**config.mk**
```make
export PLATFORM = ihp-sg13g2
export DESIGN_NAME = prbs_sat_cnt
export DESIGN_NICKNAME = d
export VERILOG_FILES = /design/src/rtl/prbs_sat_cnt.sv
export SDC_FILE = /design/constraint.sdc
export NUM_CORES = 1
export LEC_CHECK = 0
export BUFFER_PORTS_ARGS = -buffer_cell sg13g2_buf_2
export CORE_ASPECT_RATIO = 0.9
export CORE_UTILIZATION = 55
export DETAILED_ROUTE_END_ITERATION = 16
export GPL_ROUTABILITY_DRIVEN = 0
export GPL_TIMING_DRIVEN = 0
export PLACE_DENSITY_LB_ADDON = 0.25
export SYNTH_ARGS = -nofsm -noshare
export SYNTH_HDL_FRONTEND = slang
export SYNTH_SLANG_ARGS = --single-unit
```
**constraint.sdc**
```tcl
create_clock -name clk -period 3.6 [get_ports clk]
set_input_delay 1.08 -clock clk [delete_from_list [all_inputs] [get_ports clk]]
set_output_delay 1.08 -clock clk [all_outputs]
set_load 0.01 [all_outputs]
```
**src/rtl/prbs_sat_cnt.sv**
```systemverilog
`default_nettype none
// ============================================================================
// Module      : prbs_sat_cnt
// Description : Saturating up-counter with synchronous clear (clear has
//               priority) and a variable increment amount.
// Revision    : 1.0
// ============================================================================
module prbs_sat_cnt #(
    parameter int W     = 32,
    parameter int INC_W = 1
) (
    input  logic             clk,
    input  logic             rst_n,
    input  logic             clear,
    input  logic             inc,
    input  logic [INC_W-1:0] amt,
    output logic [W-1:0]     count
);

    localparam int SUM_W = W + 1;

    logic [W-1:0] count_q, count_d;
    logic [W:0]   sum;

    always_comb begin
        sum     = {1'b0, count_q} + SUM_W'(amt);
        count_d = count_q;
        if (clear) begin
            count_d = '0;
        end else if (inc) begin
            count_d = sum[W] ? '1 : sum[W-1:0];
        end
    end

    always_ff @(posedge clk or negedge rst_n) begin
        if (!rst_n) begin
            count_q <= '0;
        end else begin
            count_q <= count_d;
        end
    end

    assign count = count_q;

endmodule
`default_nettype wire

```
**ihp-sg13g2_excerpts/config.mk**
```make
# Excerpt of ihp-sg13g2/config.mk
# The design's config.mk overrides what is set with ?=.
export DONT_USE_CELLS += \
sg13g2_lgcp_1 \
sg13g2_sighold \
sg13g2_slgcp_1 \
sg13g2_dfrbp_2
export IO_PLACER_V ?= Metal2
export IO_PLACER_H ?= Metal3
export MIN_ROUTING_LAYER    ?= Metal2
export MAX_ROUTING_LAYER    ?= Metal5
```
**ihp-sg13g2_excerpts/tech.lef**
```lef
# Excerpt of ihp-sg13g2/lef/sg13g2_tech.lef
LAYER Metal2
  TYPE ROUTING ;
  DIRECTION VERTICAL ;
  PITCH 0.48 ;
  WIDTH 0.20 ;
END Metal2
LAYER Metal3
  TYPE ROUTING ;
  DIRECTION HORIZONTAL ;
  PITCH 0.42 ;
  WIDTH 0.20 ;
END Metal3
LAYER Metal4
  TYPE ROUTING ;
  DIRECTION VERTICAL ;
  PITCH 0.48 ;
  WIDTH 0.20 ;
END Metal4
LAYER Metal5
  TYPE ROUTING ;
  DIRECTION HORIZONTAL ;
  PITCH 0.42 ;
  WIDTH 0.20 ;
END Metal5
# Excerpt of ihp-sg13g2/lef/sg13g2_stdcell.lef
SITE CoreSite
  CLASS CORE ;
  SIZE 0.48 BY 3.78 ;
END CoreSite
```
**ihp-sg13g2_excerpts/setRC.tcl**
```tcl
# Excerpt of ihp-sg13g2/setRC.tcl
# kohm/um and pF/um, for estimates until the routed wires are extracted.
set_layer_rc -layer Metal2 -resistance 2.53519E-03 -capacitance 1.69121E-04
set_layer_rc -layer Metal3 -resistance 1.54329E-03 -capacitance 1.82832E-04
set_layer_rc -layer Metal4 -resistance 6.31424E-04 -capacitance 1.66454E-04
set_layer_rc -layer Metal5 -resistance 6.84051E-04 -capacitance 8.57431E-05
set_wire_rc -signal -resistance 2.07259E-03 -capacitance 1.73072E-04
set_wire_rc -clock -resistance 2.48603E-03 -capacitance 1.44812E-04
```
**ihp-sg13g2_excerpts/cells.lib**
```liberty
/* Excerpt of the cell library that the flow read, with its values unchanged. Cells: for some kinds
   of gate, the type with the most instances after synthesis. It also covers part of the worst setup
   path after synthesis. Some of that path's arcs have their delay table, with only the index points
   near the path's slews and loads. Of an arc's conditions, only those that set its delay on the
   path are kept. Everything else is left out. */
/* ihp-sg13g2/lib/sg13g2_stdcell_typ_1p20V_25C.lib */
library (sg13g2_stdcell_typ_1p20V_25C) {
  delay_model : table_lookup;
  capacitive_load_unit (1,pf);
  leakage_power_unit : "1pW";
  time_unit : "1ns";
  voltage_unit : "1V";
  nom_temperature : 25;
  nom_voltage : 1.2;
  operating_conditions (sg13g2_stdcell_typ_1p20V_25C) {
    process : 1;
    temperature : 25;
    voltage : 1.2;
  }
  lu_table_template (TIMING_DELAY_7x7ds1) {
    variable_1 : input_net_transition;
    variable_2 : total_output_net_capacitance;
  }
  cell (sg13g2_a21oi_1) {
    area : 9.072;
    cell_leakage_power : 114.477;
    pin (Y) {
      direction : "output";
      function : "!((A1*A2)+B1)";
    }
    pin (A1) {
      direction : "input";
      capacitance : 0.00301392;
    }
    pin (A2) {
      direction : "input";
      capacitance : 0.00304949;
    }
    pin (B1) {
      direction : "input";
      capacitance : 0.00287829;
    }
  }
  cell (sg13g2_a221oi_1) {
    area : 14.5152;
    pin (Y) {
      direction : "output";
      function : "!((A1*A2)+(B1*B2)+C1)";
      timing () {
        related_pin : "A2";
        timing_sense : negative_unate;
        timing_type : combinational;
        when : "(A1 * B1 * !B2 * !C1)";
        cell_rise (TIMING_DELAY_7x7ds1) {
          index_1 ("0.0186, 0.0966");
          index_2 ("0.001, 0.0234");
          values ( \
            "0.118621, 0.318279", \
            "0.148888, 0.349803" \
          );
        }
      }
    }
    pin (A1) {
      direction : "input";
      capacitance : 0.00296655;
    }
    pin (A2) {
      direction : "input";
      capacitance : 0.00300247;
    }
    pin (B1) {
      direction : "input";
      capacitance : 0.00292453;
    }
    pin (B2) {
      direction : "input";
      capacitance : 0.00302059;
    }
    pin (C1) {
      direction : "input";
      capacitance : 0.0028559;
    }
  }
  cell (sg13g2_and2_1) {
    area : 9.072;
    cell_leakage_power : 137.61;
    pin (X) {
      direction : "output";
      function : "(A*B)";
    }
    pin (A) {
      direction : "input";
      capacitance : 0.00254256;
    }
    pin (B) {
      direction : "input";
      capacitance : 0.00253612;
    }
  }
  cell (sg13g2_and3_1) {
    area : 12.7008;
    pin (X) {
      direction : "output";
      function : "(A*B*C)";
      timing () {
        related_pin : "C";
        timing_sense : positive_unate;
        timing_type : combinational;
        cell_rise (TIMING_DELAY_7x7ds1) {
          index_1 ("0.0966, 0.174, 0.3294, 0.6408");
          index_2 ("0.001, 0.0234");
          values ( \
            "0.132, 0.208011", \
            "0.152779, 0.230248", \
            "0.18448, 0.264937", \
            "0.230182, 0.31692" \
          );
        }
      }
    }
    pin (A) {
      direction : "input";
      capacitance : 0.00253572;
    }
    pin (B) {
      direction : "input";
      capacitance : 0.00251441;
    }
    pin (C) {
      direction : "input";
      capacitance : 0.00252248;
    }
  }
  cell (sg13g2_buf_8) {
    area : 23.5872;
    pin (X) {
      direction : "output";
      function : "A";
      timing () {
        related_pin : "A";
        timing_sense : positive_unate;
        timing_type : combinational;
        cell_rise (TIMING_DELAY_7x7ds1) {
          index_1 ("0.0186, 0.0966");
          index_2 ("0.001, 0.1872, 0.312");
          values ( \
            "0.0558704, 0.128711, 0.172578", \
            "0.0936785, 0.167695, 0.211413" \
          );
        }
      }
    }
    pin (A) {
      direction : "input";
      capacitance : 0.00856578;
    }
  }
  cell (sg13g2_dfrbpq_1) {
    area : 48.9888;
    cell_leakage_power : 510.516;
    pin (Q) {
      direction : "output";
      function : "IQ";
    }
    pin (CLK) {
      direction : "input";
      capacitance : 0.00276968;
    }
    pin (D) {
      direction : "input";
      capacitance : 0.00141962;
    }
    pin (RESET_B) {
      direction : "input";
      capacitance : 0.00508666;
    }
    ff (IQ,IQN) {
      clear : "RESET_B'";
      clocked_on : "CLK";
      next_state : "D";
    }
  }
  cell (sg13g2_nand3_1) {
    area : 9.072;
    cell_leakage_power : 87.1848;
    pin (Y) {
      direction : "output";
      function : "!(A*B*C)";
      timing () {
        related_pin : "C";
        timing_sense : negative_unate;
        timing_type : combinational;
        cell_fall (TIMING_DELAY_7x7ds1) {
          index_1 ("0.0186, 0.0966, 0.174");
          index_2 ("0.001, 0.0234");
          values ( \
            "0.0571511, 0.192513", \
            "0.0828929, 0.223763", \
            "0.099889, 0.250183" \
          );
        }
      }
    }
    pin (A) {
      direction : "input";
      capacitance : 0.00287977;
    }
    pin (B) {
      direction : "input";
      capacitance : 0.00300949;
    }
    pin (C) {
      direction : "input";
      capacitance : 0.00297917;
    }
  }
  cell (sg13g2_nor3_1) {
    area : 9.072;
    cell_leakage_power : 95.0841;
    pin (Y) {
      direction : "output";
      function : "!(A+B+C)";
    }
    pin (A) {
      direction : "input";
      capacitance : 0.00301098;
    }
    pin (B) {
      direction : "input";
      capacitance : 0.00302226;
    }
    pin (C) {
      direction : "input";
      capacitance : 0.00289876;
    }
  }
  cell (sg13g2_nor4_2) {
    area : 21.7728;
    pin (Y) {
      direction : "output";
      function : "!(A+B+C+D)";
      timing () {
        related_pin : "D";
        timing_sense : negative_unate;
        timing_type : combinational;
        cell_rise (TIMING_DELAY_7x7ds1) {
          index_1 ("0.0966, 0.174");
          index_2 ("0.001, 0.0468");
          values ( \
            "0.0865372, 0.365531", \
            "0.10441, 0.392836" \
          );
        }
      }
    }
    pin (A) {
      direction : "input";
      capacitance : 0.00575888;
    }
    pin (B) {
      direction : "input";
      capacitance : 0.00571716;
    }
    pin (C) {
      direction : "input";
      capacitance : 0.00567206;
    }
    pin (D) {
      direction : "input";
      capacitance : 0.00553397;
    }
  }
}
```
Word level (Yosys, flattened, before mapping):

Cells that the tools add are included.

* add/sub/neg operators: 1
* muxes and demuxes: 3
* reduce and logical (&&, ||, !) cells: 1

Operator list (count)
* $mux W32: 3
* $add A32 B1 Y33: 1
* $reduce_bool A2 Y1: 1

* bits in registers: 32
* output and inout port bits: 32
* logic and storage cells: 6

Longest topological paths before layout:

* depth after elaboration: 4
* mapped depth: 7

Worst setup path before layout:

No wires, ideal clock.

* path kind: in2reg
* from: in inc
* to: reg count_q[30], in the netlist count[30]
* library setup time: 138 ps
* data arrival time: 1941 ps
* data required time: 3462 ps
* path slack: 1521 ps
* stages: 6
* buffers on the path: 1
* cell sequence: nand3_1 -> nor4_2 -> and3_1 -> buf_8 -> nand3_1 -> a221oi_1

* word-level cells in the longest chain between the ends: 1

Ends and longest elaborated chain
* start, declared: line 15 `input logic inc,`
* $reduce_bool A2 Y1 (no line)
* end signal, assigned: line 39 `count_q <= count_d;`
* end, declared: line 22 `logic [W-1:0] count_q, count_d;`

Every way passes these cells.
A chain may end at the register's enable or synchronous reset.

Final worst setup path:

Ends and elaborated chain as after synthesis.

Cells and area after synthesis, for the excerpt's cell types:

Cells by type
* dfrbpq_1: count 32, area of all instances 1567.6 µm²
* a21oi_1: count 24, area of all instances 217.7 µm²
* nor3_1: count 18, area of all instances 163.3 µm²
* nand3_1: count 16, area of all instances 145.2 µm²
* and2_1: count 10, area of all instances 90.7 µm²
* and3_1: count 8, area of all instances 101.6 µm²
* a221oi_1: count 4, area of all instances 58.1 µm²
* buf_8: count 2, area of all instances 47.2 µm²
* nor4_2: count 1, area of all instances 21.8 µm²
* types not in the excerpt (17): count 75, area of all instances 745.7 µm²
* total: count 190, area of all instances 3158.9 µm²

Slew, load and delay along the worst setup path after synthesis:

No wires, ideal clock.

* path kind: in2reg
* arrival at the input port: 1.0800 ns

Arc by arc
* nand3_1: pins C -> Y, edge in and out rise -> fall, slew at the input 0.0000 ns, load capacitance 0.0168 pF, cell delay 0.1457 ns
* nor4_2: pins D -> Y, edge in and out fall -> rise, slew at the input 0.1628 ns, load capacitance 0.0166 pF, cell delay 0.1995 ns
* and3_1: pins C -> X, edge in and out rise -> rise, slew at the input 0.2112 ns, load capacitance 0.0138 pF, cell delay 0.2051 ns
* buf_8: pins A -> X, edge in and out rise -> rise, slew at the input 0.0753 ns, load capacitance 0.0345 pF, cell delay 0.0966 ns
* nand3_1: pins C -> Y, edge in and out rise -> fall, slew at the input 0.0330 ns, load capacitance 0.0030 pF, cell delay 0.0738 ns
* a221oi_1: pins A2 -> Y, edge in and out fall -> rise, slew at the input 0.0659 ns, load capacitance 0.0014 pF, cell delay 0.1406 ns

* data arrival time: 1.9413 ns
* data required time: 3.4620 ns
* path slack: 1.5207 ns

==> key figures <==
Status
  • Result of the run: completed

Detailed routing
  • Drt wl/cell: 27.9 um
  • 1st-iter DRT viols: 146
  • Total wire length after detailed routing: 6780 um
  • Via density: 6.98
  • Detailed-route DRC error count: 0
  • Overall via count from detail_route: 1697
  • Drt first pass iters: 4
  • Remaining number of nets flagged by the antenna check after routing: 0

Clocking
  • Root buf cell: buf_4
  • H-Tree Level Count: 3
  • Clock sink count: 32
  • Setup bufs post-CTS: 0
  • Clock-pin slew reported for the worst setup and hold paths after clock tree synthesis: 40 ps
  • Total of cells resized after clock tree synthesis: 0
  • Clock latency on the worst-skew pair: 220 ps
  • Inserted Clock Buffers: 9
  • Clock Tree Buf Depth: 2
  • Hold-fix buffers at CTS: 0
  • CTS tree: built

STA
  • Pins Over Slew Limit: 0
  • Setup repair after global routing missed its margin: no
  • Max-Slew Margin vs Limit: 0.818
  • Setup-violating endpoint count in the final report: 0
  • Worst Tran Pin Value: 457 ps
  • Sum of negative setup slack: 0 ps
  • Final period utilization: 0.682
  • Max-fanout violation count: 0
  • Crit path time final: 2450 ps
  • Count of final hold-check violations: 0
  • Post-Route Skew: 3.83 ps
  • PnR worst setup slack: 1150 ps
  • Upper clock frequency limit: 407 MHz

Worst setup path
  • Worst Path Arrival: 2530 ps
  • Startpoint of the lowest-slack register-to-register path: count[1]$_DFFE_PN0P_
  • Critical Path Fanout Max: 8
  • Worst endpoint required time: 3670 ps
  • Worst-case reg-to-reg path depth: 7
  • Startpoint-to-endpoint class of the critical path: in -> reg
  • Setup slack of the worst register-to-register path: 1770 ps
  • Worst reg2reg path endpoint: count[30]$_DFFE_PN0P_
  • Crit path launch: inc
  • Critical Path Source Type: input pin
  • Element type at the critical path end: flip-flop

Pwr
  • Power consumption: 670 uW
  • Leakage power figure: 0.120 uW
  • Pwr per Cell Area: 182 nW/um^2
  • Worst VDD drop: 4.17 mV

Floorplan
  • Num tapcells: 0
  • Standard-cell rows: 18
  • Area inside the core boundary: 5390 sq um
  • Horizontal extent of the die: 115 um
  • Initial core utilization: 0.586
  • Die footprint: 12300 sq um
  • Vertical extent of the die: 107 um
  • Top Ports: 37

Logic synthesis
  • Part of the Yosys area used for sequential elements: 0.496
  • Largest area contributor in the netlist: dfrbpq_1
  • Top cell type's share of synthesized area: 0.496
  • Cell types with the highest counts after synthesis: dfrbpq_1, a21oi_1, nor3_1
  • Cell count after synthesis: 190
  • Register bit total from synthesis: 32
  • Net Count, Synth: 195
  • Distinct cell type count of the synthesized netlist: 26
  • Leading cell types by total area after synthesis: dfrbpq_1, a21oi_1, nor3_1
  • Combined area of all synthesized cells: 3160 sq um
  • Most used standard cell by instance count after synthesis: dfrbpq_1
  • Most used flip-flop cell after synthesis: dfrbpq_1
  • Count of warnings emitted by yosys: 1
  • Synth Area per Inst: 16.6 sq um

Finish
  • Area growth from synthesis to layout: 16.3%
  • Antenna diode count: 0
  • Number of nets in the layout: 250
  • Final core area utilization: 0.681
  • Share of post-route cells with drive strength above 1: 0.210
  • Fill cells: 284
  • Number of flip-flops in the largest register: 32

GRT
  • Congestion Overflow GR: 0
  • GRT Total Usage: 0.0804
  • Number of global-route vias before repair: 1622
  • Maximum number of pins on one net before global-route repair: 9
  • Number of antenna violations at the first check in global routing: 0
  • Wire length of the first global-routing pass: 10600 um

Hold path
  • Endpoint of the worst hold path: count[25]$_DFFE_PN0P_
  • Type of the worst min-delay path: reg -> reg
  • Worst Hold Path Cells: 2
  • Start point of the worst min-delay path: count[25]$_DFFE_PN0P_

Run
  • Max Cap Viol: 0

Placement
  • HPWL after DPL: 5120 um
  • Port Buffer Count: 35
  • Worst slack at placement: 942 ps
## layout by cell type, fill, tap and decap left out, drive strengths merged
cell type	synthesis	layout
or4	6	6
and3	8	8
and4	7	7
dfrbpq	32	32
nor3	20	20
nor2	10	10
or2	4	4
nor4	5	5
buf	7	60
a21o	1	1
nand2	5	5
nand4	7	7
nand3	16	16
or3	2	2
o21ai	5	5
nor2b	6	6
and2	10	10
a221oi	4	4
inv	9	9
xnor2	1	1
a21oi	25	25
## worst max-delay path, cell delays in order
cell	delay [ps]
buf_2	80
nand3_1	210
nor4_2	320
and3_1	250
buf_8	100
buf_1	170
nand3_1	130
a221oi_1	180
## per-stage QoR
step	hold WS, ps	cell area, sq um	std cells
2_1_floorplan	297	3160	190
3_3_place_gp	290	3480	225
3_5_place_dp	290	3540	234
4_1_cts	301	3670	243
5_1_grt	327	3670	243
6_report	303	3670	243
## routing by layer
layer	vias up	share of wire	track usage	routed length, um
Metal1	836	-	-	-
Metal2	774	0.50	0.210	3410
Metal3	85	0.43	0.118	2910
Metal4	2	0.062	0.00511	423
Metal5	-	0.0041	0	28
## cell type report
cell class | count | area (sq um) | share of cell area
Inverter | 9 | 49.0 | 0.0133
Timing Repair Buffer | 44 | 383 | 0.104
Multi-Input combinational cell | 142 | 1450 | 0.395
Sequential cell | 32 | 1570 | 0.427
Clock buffer | 9 | 131 | 0.0356
Buffer | 7 | 90.7 | 0.0247
## where the power goes
part	switching [uW]	total [uW]	internal, uW
Combinational	11.9	15.9	4.00
Sequential	0.949	482	481
Clock	80.4	172	91.1
Total	93.2	670	576
## how the worst max path moves through the flow
| stage | endpoint |
|---|---|
| 6_report | count[30]$_DFFE_PN0P_ |
| 5_1_grt | count[30]$_DFFE_PN0P_ |
| 4_1_cts | count[30]$_DFFE_PN0P_ |
| 3_5_place_dp | count[30]$_DFFE_PN0P_ |
| 3_3_place_gp | count[28]$_DFFE_PN0P_ |
| 2_1_floorplan | count[30]$_DFFE_PN0P_ |
## cells by family (layout without fill, tap and decap cells)
group,after synthesis,after routing,synth area share
buffers and inverters,16,69,0.0442
AOI/OAI and AO/OA,35,35,0.110
DFF,32,32,0.496
and+or+nand+nor,106,106,0.345
xor gates and xnor gates,1,1,0.00460
Note: power is estimated with default switching activity, not from simulation.
